--- config.mk ---
export PLATFORM = ihp-sg13g2
export DESIGN_NAME = fetch_npc_stage
export DESIGN_NICKNAME = d
export VERILOG_FILES = /design/src/rtl/cpu_defs.sv /design/src/rtl/fetch_npc_stage_ifid_reg.sv /design/src/rtl/fetch_npc_stage.sv
export SDC_FILE = /design/constraint.sdc
export NUM_CORES = 1
export LEC_CHECK = 0
export BUFFER_PORTS_ARGS = -buffer_cell sg13g2_buf_2
export CORE_ASPECT_RATIO = 1.5
export CORE_MARGIN = 18
export CORE_UTILIZATION = 55
export CTS_BUF_LIST = sg13g2_buf_16
export CTS_CLUSTER_DIAMETER = 30
export DETAILED_ROUTE_END_ITERATION = 10
export PLACE_DENSITY = 0.86
export SLEW_MARGIN = 5
export SYNTH_ARGS = -nofsm -noshare
export SYNTH_HDL_FRONTEND = slang
export SYNTH_SLANG_ARGS = --single-unit
--- constraint.sdc ---
create_clock -name clk -period 1.9 [get_ports clk]
set_input_delay 0.095 -clock clk [delete_from_list [all_inputs] [get_ports clk]]
set_output_delay 0.095 -clock clk [all_outputs]
set_load 0.05 [all_outputs]
--- src/rtl/cpu_defs.sv ---
// cpu_defs: shared fetch-stage constants, op encodings and branch-target helper
package cpu_defs;
  localparam logic [31:0] RESET_PC_DEF = 32'h0000_3000;
  localparam logic [31:0] NOP = 32'h0;
  typedef enum logic [1:0] {BR_NONE = 2'b00, BR_BEQ = 2'b01, BR_BNE = 2'b10, BR_RSVD = 2'b11} br_op_e;
  typedef enum logic [1:0] {JMP_NONE = 2'b00, JMP_IMM = 2'b01, JMP_REG = 2'b10, JMP_RSVD = 2'b11} jmp_op_e;
  function automatic logic [31:0] br_target(input logic [31:0] pc, input logic [15:0] imm16);
    return pc + 32'd4 + {{14{imm16[15]}}, imm16, 2'b00};
  endfunction
endpackage

--- src/rtl/fetch_npc_stage_ifid_reg.sv ---
// ifid_reg: IF/ID pipeline register set with sync reset and enable
module ifid_reg
  import cpu_defs::*;
#(
  parameter logic [31:0] RESET_PC = RESET_PC_DEF
) (
  input  logic        clk,
  input  logic        reset,
  input  logic        en,
  input  logic [31:0] instr_i,
  input  logic [31:0] pc_i,
  input  logic [31:0] pc8_i,
  output logic [31:0] instr_o,
  output logic [31:0] pc_o,
  output logic [31:0] pc8_o
);
  logic [31:0] instr_q, pc_q, pc8_q;
  always_ff @(posedge clk) begin
    if (reset) begin
      instr_q <= NOP;
      pc_q    <= RESET_PC;
      pc8_q   <= RESET_PC + 32'd8;
    end else if (en) begin
      instr_q <= instr_i;
      pc_q    <= pc_i;
      pc8_q   <= pc8_i;
    end
  end
  assign instr_o = instr_q;
  assign pc_o    = pc_q;
  assign pc8_o   = pc8_q;
endmodule

--- src/rtl/fetch_npc_stage.sv ---
// fetch_npc_stage: PC register, next-PC mux (beq/bne/j/jal/jr, one delay slot) and IF/ID register
module fetch_npc_stage
  import cpu_defs::*;
#(
  parameter logic [31:0] RESET_PC = RESET_PC_DEF
) (
  input  logic        clk,
  input  logic        reset,
  input  logic        stall,
  input  logic [31:0] instr_F,
  input  logic        zero,
  input  logic [1:0]  br_op,
  input  logic [1:0]  jmp_op,
  input  logic [31:0] real_RFRD1,
  output logic [31:0] pc_F,
  output logic [31:0] instr_D,
  output logic [31:0] pc_D,
  output logic [31:0] pc8_D
);
  logic [31:0] pc_q, pc_d;
  logic        taken;
  always_comb begin
    taken = (br_op == BR_BEQ && zero) || (br_op == BR_BNE && !zero);
    // jumps outrank branches so a decoder that asserts both still redirects deterministically
    pc_d  = jmp_op == JMP_REG ? (real_RFRD1 & ~32'd3) :
            jmp_op == JMP_IMM ? {pc_D[31:28], instr_D[25:0], 2'b00} :
            taken             ? br_target(pc_D, instr_D[15:0]) :
                                pc_q + 32'd4;
  end
  always_ff @(posedge clk) begin
    if (reset) pc_q <= RESET_PC;
    else if (!stall) pc_q <= pc_d;
  end
  assign pc_F = pc_q;
  ifid_reg #(.RESET_PC(RESET_PC)) u_ifid (
    .clk     (clk),
    .reset   (reset),
    .en      (!stall),
    .instr_i (instr_F),
    .pc_i    (pc_q),
    .pc8_i   (pc_q + 32'd8),
    .instr_o (instr_D),
    .pc_o    (pc_D),
    .pc8_o   (pc8_D)
  );
endmodule
# Word level (Yosys, flattened, before mapping)
# Index checks and enable logic that the tools add are counted.
# classes
addsub	4
n_eq_ne	4
muxes	3
reduce_logical	4
# op_table
op	count
$mux 32	3
$add 32x3->32 const B	2
$add 32x32->32	1
$add 32x4->32 const B	1
$eq 2x1->1 const B	2
$eq 2x2->1 const B	2
$logic_and 1x1->1	2
$logic_not 1->1	1
$logic_or 1x1->1	1
# word_totals
ff_bits	128
inputBits	72
out_inout_bits	128

# Depth between registers and ports, before layout
# Gate-level depths: netlist (run 1).
# logic_depth
depth_word	6
ltp_mapped	14

# Modules after synthesis
# Synthesis (run 1) repeated with hierarchy kept, for this count alone.
# unflattened
hier_cells	1139
area_unflattened_um2	16212.8
# modules_own_cells
mod	n_inst	cells_each	area_per_inst_um2	seq_area_each_um2
fetch_npc_stage	1	727	8523.4	1567.6
ifid_reg	1	412	7689.4	4702.9

# Worst setup path after synthesis (run 1)
# Ideal clock, no wire load.
# synth_timing
path_kind	reg2reg
start	register pc_q[4], in the netlist pc_F[4]
end	register pc_q[26], in the netlist pc_F[26]
setup_ns	0.127
arrival_time_ns	1.861
slack_ns	-0.088
stages_incl_launch_ff	15
synth_period_minus_slack_ns	1.988
cell_sequence	dfrbpq_1 buf_2 and4_1 buf_4 nand4_1 buf_2 nor4_1 buf_2 and2_1 buf_2 nand2_1 xor2_1 a221oi_1 inv_1 o21ai_1
# synth_between
elab_chain_len	4
# synth_lines
element	line	text
from (decl)	fetch_npc_stage.sv:20	logic [31:0] pc_q, pc_d;
from (signal assigned)	fetch_npc_stage.sv:32	else if (!stall) pc_q <= pc_d;
$add 32x3->32	fetch_npc_stage.sv:28	pc_q + 32'd4;
$mux 32	fetch_npc_stage.sv:27	taken ? br_target(pc_D, instr_D[15:0]) :
$mux 32	fetch_npc_stage.sv:26	jmp_op == JMP_IMM ? {pc_D[31:28], instr_D[25:0], 2'b00} :
$mux 32	fetch_npc_stage.sv:25	pc_d = jmp_op == JMP_REG ? (real_RFRD1 & ~32'd3) :
# Every way passes these cells.
# A chain may end at the register's enable or synchronous reset.

# Final worst setup path (run 1)
# layout_timing
start	register u_ifid.instr_q[6], in the netlist u_ifid.instr_o[6]
end	register pc_q[17], in the netlist pc_F[17]
# layout_between
elab_chain_len	4
# layout_lines
element	line	text
from (decl)	fetch_npc_stage_ifid_reg.sv:17	logic [31:0] instr_q, pc_q, pc8_q;
from (signal assigned)	fetch_npc_stage_ifid_reg.sv:24	instr_q <= instr_i;
$add 32x32->32	cpu_defs.sv:8	return pc + 32'd4 + {{14{imm16[15]}}, imm16, 2'b00};
$mux 32	fetch_npc_stage.sv:27	
$mux 32	fetch_npc_stage.sv:26	
$mux 32	fetch_npc_stage.sv:25	
# Every way passes these cells.

==> metrics, run 1 <==
Power Density about 450 mW/mm^2; post-synthesis cell count roughly 1200; Critical Path RT between 2 and 2.5 ns; Routed WL 46600 um; DR WL/cell approximately 28 um; Reg power frac between 30 and 40%; Die Width about 180 um; post-synthesis sequential area ratio between 30 and 40%; YS warnings 1; placed cell areas ~0.019 sq mm; status finished, violations left; P_leak 645 nW; Antenna Cells 0; I/O Buffers approximately 200; clock slew at the register clock pins of the worst setup and hold paths approximately 0.02 ns; Vias ~10000; fin crit share approximately 100%; area occupied by multi-input gates just over 0.009 sq mm; Worst Path Arrival between 2 and 2.5 ns; top cells by area, synth dfrbpq_1, a21oi_1, nand2_1; failing checks fanout limit; area of the mapped netlist 0.0166 sq mm; Yosys cell types 38; Final Wtd Congestion 0.549; area grow syn2layout 34.6%; top-count cell post-synth a21oi_1; Post-synth top cells a21oi_1, nand2_1, dfrbpq_1; Synth area leader dfrbpq_1; GRT Total Usage around 14%; DRC Markers 0; row count 56; final-report setup violation count 0; Slew HR between 80 and 90%; class of the worst hold path in2reg; skew final 0.0167 ns; pins over their fanout limit 1; number of global-route vias before repair slightly below 10000; clock latency on the worst-skew pair 0.29 ns; Worst Path Max Fanout 5; Max Slew Vio Count 0; vias per std cell roughly 6; Core Area 0.0300 sq mm; Hold WS 0.0232 ns; NumNets Final roughly 1800; Yosys reg bits approximately 130; Sw Pwr ~2.2 mW; RSZ-0062 raised after global routing true; sw frac a little over a fifth; DP HPWL around 36000 um; pin count of the biggest net entering global routing 17; Hold Vio Cnt, Final 0; Root Driver buf_16; fraction of layout cells with a size suffix above 1 16.7%; MaxCap Viol Count 0; Reg area between 0.006 and 0.007 sq mm; CTS tree built; Clk pwr share approximately 50%; Layout fillers approximately 1300; Synth top area share a little under two fifths; initial antenna violation count 0; logic gate share of total power about 12%; Die Ht around 250 um; Max Root-Sink Buffers 3; DRT antenna net count 0; DR pass1 iterations 5; post-route cell area around 0.022 sq mm; Syn Area/Cell roughly 14 sq um; Remaining Overflow, GRT 0; Cell Int Power approximately 8 mW; boundary pin count 200; fmax ~0.53 GHz; first-pass GRT wire length 69000 um; CTS buffer count 49; Max VDD drop ~0.017 V; DRT iter0 DRCs approximately 960; Final min period between 1.5 and 2 ns; Starting Density a little under three fifths; number of well taps 0; top_reg_cell synth dfrbpq_1; dpl ws roughly 0.077 ns; Slew @ Worst Pin between 0.4 and 0.5 ns; startpoint types register; setup ws final 0.00390 ns; Sink Count approximately 130; CP endpoint kind register; H-tree Lvls 5; DIE AREA approximately 0.044 sq mm; crit path kind reg2reg
## worst paths after layout
kind                      start                  to  slack (ns)  cells after the start
min reg2reg  u_ifid.instr_o[27]  u_ifid.instr_o[27]        0.30                      2
max reg2reg   u_ifid.instr_o[6]            pc_F[17]       0.004                     10
min                  instr_F[7]   u_ifid.instr_o[7]        0.02                      3
max           u_ifid.instr_o[6]            pc_F[17]       0.004                     10
## per-layer routing
metal	GRT usage (%)	up-vias	routed length, um
Metal1	-	5052	-
Metal2	37.4	4604	23500
Metal3	18.1	710	17800
Metal4	1.79	8	5350
Metal5	0	-	26
## power by group through the flow
stage	Clock, mW	Combinational (mW)	Sequential, mW
after floorplan	0	0.592	4.00
after global placement	0	1.11	3.83
after detailed placement	0	1.13	3.83
after CTS	5.01	1.17	3.81
after global routing	5.16	1.32	3.82
final	5.01	1.22	3.81
## cells in the final DEF, fill, tap and decap left out, types with 20 or more instances in the layout
master           n
a21o_1          22
a221oi_1        35
xor2_1          34
nor2_1         111
buf_16          49
dfrbpq_1       118
nand2_1        131
nand2b_1        85
and2_1          36
nor3_1          20
nand4_1         25
o21ai_1         70
a21oi_1        137
dlygate4sd3_1   28
xnor2_1         54
tiehi          125
inv_1           42
nand3_1         45
buf_1          180
buf_2          210
## flip-flops by register name, indices dropped and copies added (netlist names)
| name | cells |
|---|---|
| u_ifid.pc8_o | 32 |
| u_ifid.instr_o | 32 |
| u_ifid.pc_o | 29 |
| pc_F | 32 |
## cells by family (layout without fill, tap and decap cells)
group | count (synthesis) | count (layout) | share of synthesized area (%)
other | 1 | 125 | 0.0436
multiplexers | 12 | 12 | 1.31
XOR/XNOR | 88 | 88 | 7.67
AO/OA/AOI/OAI | 281 | 281 | 17.1
AND/OR/NAND/NOR | 549 | 549 | 29.1
flip-flops | 125 | 125 | 36.8
buffers and inverters | 174 | 511 | 7.93
## worst max-delay path, cell delays in order, from the launching register on
cell      delay [ns]
dfrbpq_1        0.22
xor2_1          0.19
nand4_1         0.19
or2_1           0.17
nor4_2          0.17
o21ai_1         0.15
buf_2           0.12
and2_2          0.10
xnor2_1         0.16
a221oi_1        0.13
a221oi_1        0.17
## what timing repair did
action / 4_1_cts / 5_1_grt
hold endpoints to repair: 27 / 1
hold buffers: 27 / 1
resized for setup: 0 / 7
endpoints found under the setup margin: 0 / 16
setup buffers: 0 / 23
## stage by stage
stage	power, mW	util (%)	std cells	setup TNS [ns]
after floorplan	4.59	-	1354	-0.00115
after global placement	4.93	65.0	1585	0
after detailed placement	4.96	65.0	1585	0
after CTS	10.0	74.0	1667	0
after global routing	10.3	74.8	1691	-0.670
final	10.0	74.8	1691	0
## area by class of cell
| type | instances | area share (%) |
|---|---|---|
| tie | 125 | 4.05 |
| clock inverter | 6 | 0.146 |
| clock buffer | 49 | 9.92 |
| inverter | 36 | 0.874 |
| multi-input combinational | 930 | 41.1 |
| sequential | 125 | 27.4 |
| timing repair buffer | 420 | 16.5 |
No activity file was read; power rests on OpenSTA's default activity.
==> run 2: changes to the inputs <==
Settings changed: CORE_MARGIN 18 to unset, GPL_TIMING_DRIVEN set to 0.
==> run 2 against run 1 <==
  * The run ends with fanout limit, setup timing unresolved
  * Maximum frequency decreased by 7.2%
  * Worst setup slack worse by 0.15 ns
  * Global-route usage rose by 3.2 points
  * Clock skew increased by 0.0016 ns
  * Clock-buffer cell count did not move
  * Critical endpoint is now pc_F[31]
==> metrics, run 2 (synthesis gave the netlist of run 1 again) <==
status finished, violations left; failing checks fanout limit, setup timing; clock latency on the worst-skew pair 0.30 ns (about the same); CTS tree built; first-pass GRT wire length 82200 um (+19%); MaxCap Viol Count 0 (unchanged); Util after Layout 80.1% (+5.4 points); Remaining Overflow, GRT 0 (unchanged); placed insts 1621 (+2.3%); DRT iter0 DRCs 1346 (+41%); RSZ-0062 raised after global routing true; Worst Path Max Fanout 6 (+1); Sink Count 125 (unchanged); DR WL/cell 32.2 um (+17%); Core Area 0.0294 sq mm (-1.8%); boundary pin count 200 (unchanged); startpoint types register; area grow syn2layout 41.7%; logic gate share of total power 13.6% (+1.5 points); vias per std cell 6.64 (+8.2%); H-tree Lvls 5 (unchanged); Max Slew Vio Count 0 (unchanged); Worst Path Arrival 2.21 ns (+0.16 ns); FF-to-FF End pc_F[31]; GRT Total Usage 17.0% (+3.2 points); Max VDD drop 0.0110 V (-36%); Pwr Total 10.3 mW (+2.1%); pin count of the biggest net entering global routing 17 (unchanged); CP startpoint u_ifid.pc_o[12]; DR pass1 iterations 5 (unchanged); Vias 11854 (+14%); pins over their fanout limit 1 (unchanged); Routed WL 57500 um (+23%); most frequent cells in the layout buf_1, buf_2, a21oi_1; Hold Vio Cnt, Final 0 (unchanged); row count 55 (-1.8%); clock slew at the register clock pins of the worst setup and hold paths 0.02 ns (about the same); Power Density 435 mW/mm^2 (-3.0%); reg2reg path depth 14 (+4); Starting Density 56.5% (+1.0 points); dpl ws -0.728 ns (-0.804 ns); DRT antenna net count 0 (unchanged); initial antenna violation count 0 (unchanged); fin crit share 108% (+7.8 points); fin cells 1785 (+5.6%); Clk pwr share 49.3% (-0.6 points); fmax 0.489 GHz (-7.2%); fraction of layout cells with a size suffix above 1 19.6% (+2.9 points); Slew HR 79.2% (-2.9 points); worst r2r src u_ifid.pc_o[12]; Critical Path RT 2.07 ns (+0.02 ns); Sw Pwr 2.30 mW (+6.9%); DRC Markers 0 (unchanged); most common cell after layout, fill and taps aside buf_1; P_leak 573 nW (-11%); number of global-route vias before repair 10643 (+10%); CP endpoint pc_F[31]; crit path kind reg2reg; Die Ht 248 um (-0.40%); Root Driver buf_16; Final min period 2.04 ns (+0.148 ns); Die Width 177 um (-0.56%); NumNets Final 1853 (+5.3%); Final Wtd Congestion 0.568 (+3.4%); CP endpoint kind register; sw frac 22.4% (+1.0 points); Slew @ Worst Pin 0.521 ns (+0.0734 ns); Hold WS 0.0667 ns (+0.0435 ns); class of the worst hold path in2reg; setup ws final -0.144 ns (-0.148 ns); Reg power frac 37.1% (-0.9 points); Max Root-Sink Buffers 3 (unchanged); setup TNS -1.19 ns (-1.19 ns); DIE AREA 0.0439 sq mm (-0.96%); Cell Int Power 7.96 mW (+0.81%); number of well taps 0 (unchanged); final-report setup violation count 18 (+18); post-route cell area 0.0236 sq mm (+5.3%); DP HPWL 41300 um (+16%); R2R Setup Slk -0.14 ns (-0.15 ns); placed cell areas 0.0198 sq mm (+1.9%); I/O Buffers 194 (-1.5%); Hold Startpoint real_RFRD1[13]; CTS buffer count 49 (unchanged); Antenna Cells 0 (unchanged); skew final 0.0183 ns (+0.00159 ns)
==> run 2: changes by cell type in the layout (fill, tap and decap cells not counted), sizes merged <==
| cell | change |
|---|---|
| buf | +90 |
| dlygate4sd3 | +4 |
==> run 2: power groups by stage <==
stage	Sequential, mW	Combinational [mW]	Clock, mW
2_1_floorplan	4.00	0.592	0
3_3_place_gp	3.80	1.15	0
3_5_place_dp	3.80	1.23	0
4_1_cts	3.79	1.31	5.03
5_1_grt	3.81	1.47	5.19
6_report	3.80	1.39	5.06
==> run 2: area by class of cell <==
| class | count | area [sq um] |
|---|---|---|
| multi-input cells | 930 | 9350 |
| flip-flops and latches | 125 | 6160 |
| fillers | 1137 | 5840 |
| repair buffers | 395 | 3750 |
| clock buffers | 49 | 2220 |
| plain buffers | 119 | 978 |
| tie cells | 125 | 907 |
| inverters | 36 | 196 |
| clock inverters | 6 | 32.7 |
==> run 2: worst min-delay path by stage <==
stage	to	slack, ns	cells after the start
floorplan	u_ifid.instr_o[0]	0.21	2
CTS	u_ifid.instr_o[11]	0.002	3
global placement	u_ifid.instr_o[29]	0.27	3
global route	pc_F[13]	0.04	3
finish	pc_F[13]	0.07	3
detailed placement	u_ifid.instr_o[24]	0.28	3
==> run 2: worst max-delay path, cell delays in order, from the launching register on <==
cell and delay, ns:
dfrbpq_2 0.21, xnor2_1 0.12, buf_2 0.12, buf_2 0.09, a221oi_1 0.18, buf_2 0.15
nor4_2 0.05, buf_2 0.11, o21ai_1 0.13, buf_4 0.15, buf_1 0.09, and4_2 0.21
or4_1 0.11, nand4_1 0.11, o21ai_1 0.09
==> run 2: routing by layer <==
metal / global-route usage, % / vias to the layer above / wire length [um]
Metal5: 0 / - / 368
Metal4: 6.36 / 65 / 10800
Metal3: 21.8 / 1199 / 20900
Metal2: 42.7 / 5341 / 25400
Metal1: - / 5249 / -
==> run 2: repair_timing <==
action	in CTS	in global routing
endpoints found under the hold margin	30	2
hold buffers	30	2
cloned	0	0
gates resized for setup	44	58
endpoints found under the setup margin	38	28
setup buffers	52	46
pin swaps	21	43
==> run 3: changes to the inputs <==
Settings changed: BUFFER_PORTS_ARGS -buffer_cell sg13g2_buf_2 to -buffer_cell sg13g2_buf_1, CAP_MARGIN set to 15.
==> run 3 against run 2 <==
  * Wire length fell by 1.4%
  * Sequential power about the same
  * Critical endpoint is now pc_F[6]
  * Via count is 0.26% lower
  * Non-clock buffer count did not move
  * Largest cell class unchanged
  * Clock skew decreased by 0.0075 ns
  * The run still ends with fanout limit, setup timing unresolved
==> metrics, run 3 (synthesis gave the netlist of run 1 again) <==
status finished, violations left; failing checks fanout limit, setup timing; vias per std cell 6.62 (-0.32%); Pwr Total 10.2 mW (-0.68%); Worst Path Max Fanout 5 (-1); DRC Markers 0 (unchanged); number of well taps 0 (unchanged); Slew HR 79.7% (+0.47 points); DIE AREA 0.0439 sq mm (unchanged); DR WL/cell 31.7 um (-1.5%); worst hold path cell count 3 (unchanged); Max Root-Sink Buffers 3 (unchanged); Max VDD drop 0.0136 V (+23%); Metal3 Wirelength 21000 um (+0.76%); first-pass GRT wire length 82600 um (+0.43%); fin crit share 110% (+2.6 points); Vias 11823 (-0.26%); Hold Startpoint instr_F[23]; Slew @ Worst Pin 0.509 ns (-0.0119 ns); pins over their fanout limit 1 (unchanged); fmax 0.477 GHz (-2.4%); CP endpoint kind register; Worst Path Arrival 2.25 ns (+0.04 ns); row count 55 (unchanged); CTS tree built; pin count of the biggest net entering global routing 17 (unchanged); Final min period 2.09 ns (+0.0500 ns); final-report setup violation count 19 (+1); Reg power frac 37.3% (+0.2 points); post-route cell area 0.0231 sq mm (-1.9%); Remaining Overflow, GRT 0 (unchanged); logic gate share of total power 13.2% (-0.4 points); Root Driver buf_16; P_leak 584 nW (+1.9%); fraction of layout cells with a size suffix above 1 7.89% (-12 points); Critical Path RT 2.05 ns (-0.02 ns); startpoint types register; setup TNS -1.84 ns (-0.648 ns); DRT iter0 DRCs 1327 (-1.4%); Starting Density 56.5% (unchanged); number of global-route vias before repair 10902 (+2.4%); I/O Buffers 194 (unchanged); Sink Count 125 (unchanged); Hold WS 0.0284 ns (-0.0383 ns); Util after Layout 78.6% (-1.5 points); Antenna Cells 0 (unchanged); CP startpoint u_ifid.instr_o[4]; worst r2r src u_ifid.instr_o[4]; most common cell after layout, fill and taps aside buf_1; DR pass1 iterations 5 (unchanged); skew final 0.0108 ns (-0.00751 ns); sw frac 22.4% (-0.023 points); placed insts 1621 (unchanged); NumNets Final 1853 (unchanged); Clk pwr share 49.5% (+0.2 points); MaxCap Viol Count 0 (unchanged); most frequent cells in the layout buf_1, a21oi_1, nand2_1; FF-to-FF End pc_F[6]; DP HPWL 41100 um (-0.47%); crit path kind reg2reg; boundary pin count 200 (unchanged); clock latency on the worst-skew pair 0.29 ns (about the same); wl on Metal2 25000 um (-1.8%); dpl ws -0.713 ns (+0.0144 ns); H-tree Lvls 5 (unchanged); reg2reg path depth 20 (+6); fin cells 1786 (+0.056%); area grow syn2layout 39.0%; GRT Total Usage 17.0% (+0.056 points); Final Wtd Congestion 0.565 (-0.53%); Hold Vio Cnt, Final 0 (unchanged); class of the worst hold path in2reg; Core Area 0.0294 sq mm (unchanged); initial antenna violation count 0 (unchanged); placed cell areas 0.0195 sq mm (-1.8%); Die Width 177 um (unchanged); Routed WL 56700 um (-1.4%); Power Density 440 mW/mm^2 (+1.3%); setup ws final -0.194 ns (-0.0500 ns); hold path endpoint u_ifid.instr_o[23]; CTS buffer count 49 (unchanged); Metal4 wire len 10400 um (-3.7%); DRT antenna net count 0 (unchanged); Sw Pwr 2.28 mW (-0.78%); clock slew at the register clock pins of the worst setup and hold paths 0.02 ns (about the same); RSZ-0062 raised after global routing true; R2R Setup Slk -0.19 ns (-0.05 ns); Max Slew Vio Count 0 (unchanged); Cell Int Power 7.91 mW (-0.65%); Die Ht 248 um (unchanged)
run 3: worst max-delay path by stage:
| stage | endpoint | slack, ns | cells past startpoint |
|---|---|---|---|
| after floorplan | pc_F[26] | -0.001 | 14 |
| after global placement | pc_F[31] | -0.18 | 12 |
| after detailed placement | pc_F[26] | -0.71 | 17 |
| after CTS | pc_F[27] | 0.0002 | 11 |
| after global routing | pc_F[27] | -0.28 | 14 |
| final | pc_F[6] | -0.19 | 20 |
run 3: power groups by stage:
stage | combinational (mW) | clock [mW] | sequential (mW)
after floorplan | 0.592 | 0 | 4.00
after global placement | 1.11 | 0 | 3.80
after detailed placement | 1.18 | 0 | 3.80
after CTS | 1.27 | 5.01 | 3.79
after global routing | 1.43 | 5.16 | 3.81
final | 1.34 | 5.05 | 3.80
run 3: cell type report:
class	instances	area (sq um)
Inverter	36	196
Clock buffer	49	2220
Buffer	123	1010
Clock inverter	7	38.1
Tie cell	125	907
Sequential cell	125	6140
Multi-Input combinational cell	930	9340
Fill cell	1171	6300
Timing Repair Buffer	391	3290
run 3: layer usage:
| layer | global-route usage (%) | vias up | share of wire [%] |
|---|---|---|---|
| Metal2 | 43.4 | 5384 | 44 |
| Metal3 | 21.9 | 1131 | 37 |
| Metal1 | - | 5247 | - |
| Metal4 | 5.68 | 61 | 18 |
| Metal5 | 0.0731 | - | 0.45 |
run 3: critical path, cell delays in order (launching register included):
cell      delay (ns)
dfrbpq_2        0.21
xor2_1          0.18
buf_2           0.12
buf_1           0.08
buf_1           0.07
buf_1           0.08
buf_1           0.07
buf_1           0.07
buf_1           0.08
buf_1           0.08
buf_1           0.07
buf_1           0.06
buf_1           0.07
buf_1           0.08
buf_1           0.07
buf_1           0.06
buf_1           0.08
buf_2           0.09
xnor2_1         0.13
a21oi_2         0.10
nor3_2          0.10
run 3: repair_timing:
item	in CTS	in global routing
cloned	0	0
hold buffers	30	0
endpoints found under the setup margin	38	32
setup buffers	77	25
endpoints found under the hold margin	30	0
gates resized for setup	45	32
pin swaps	19	51
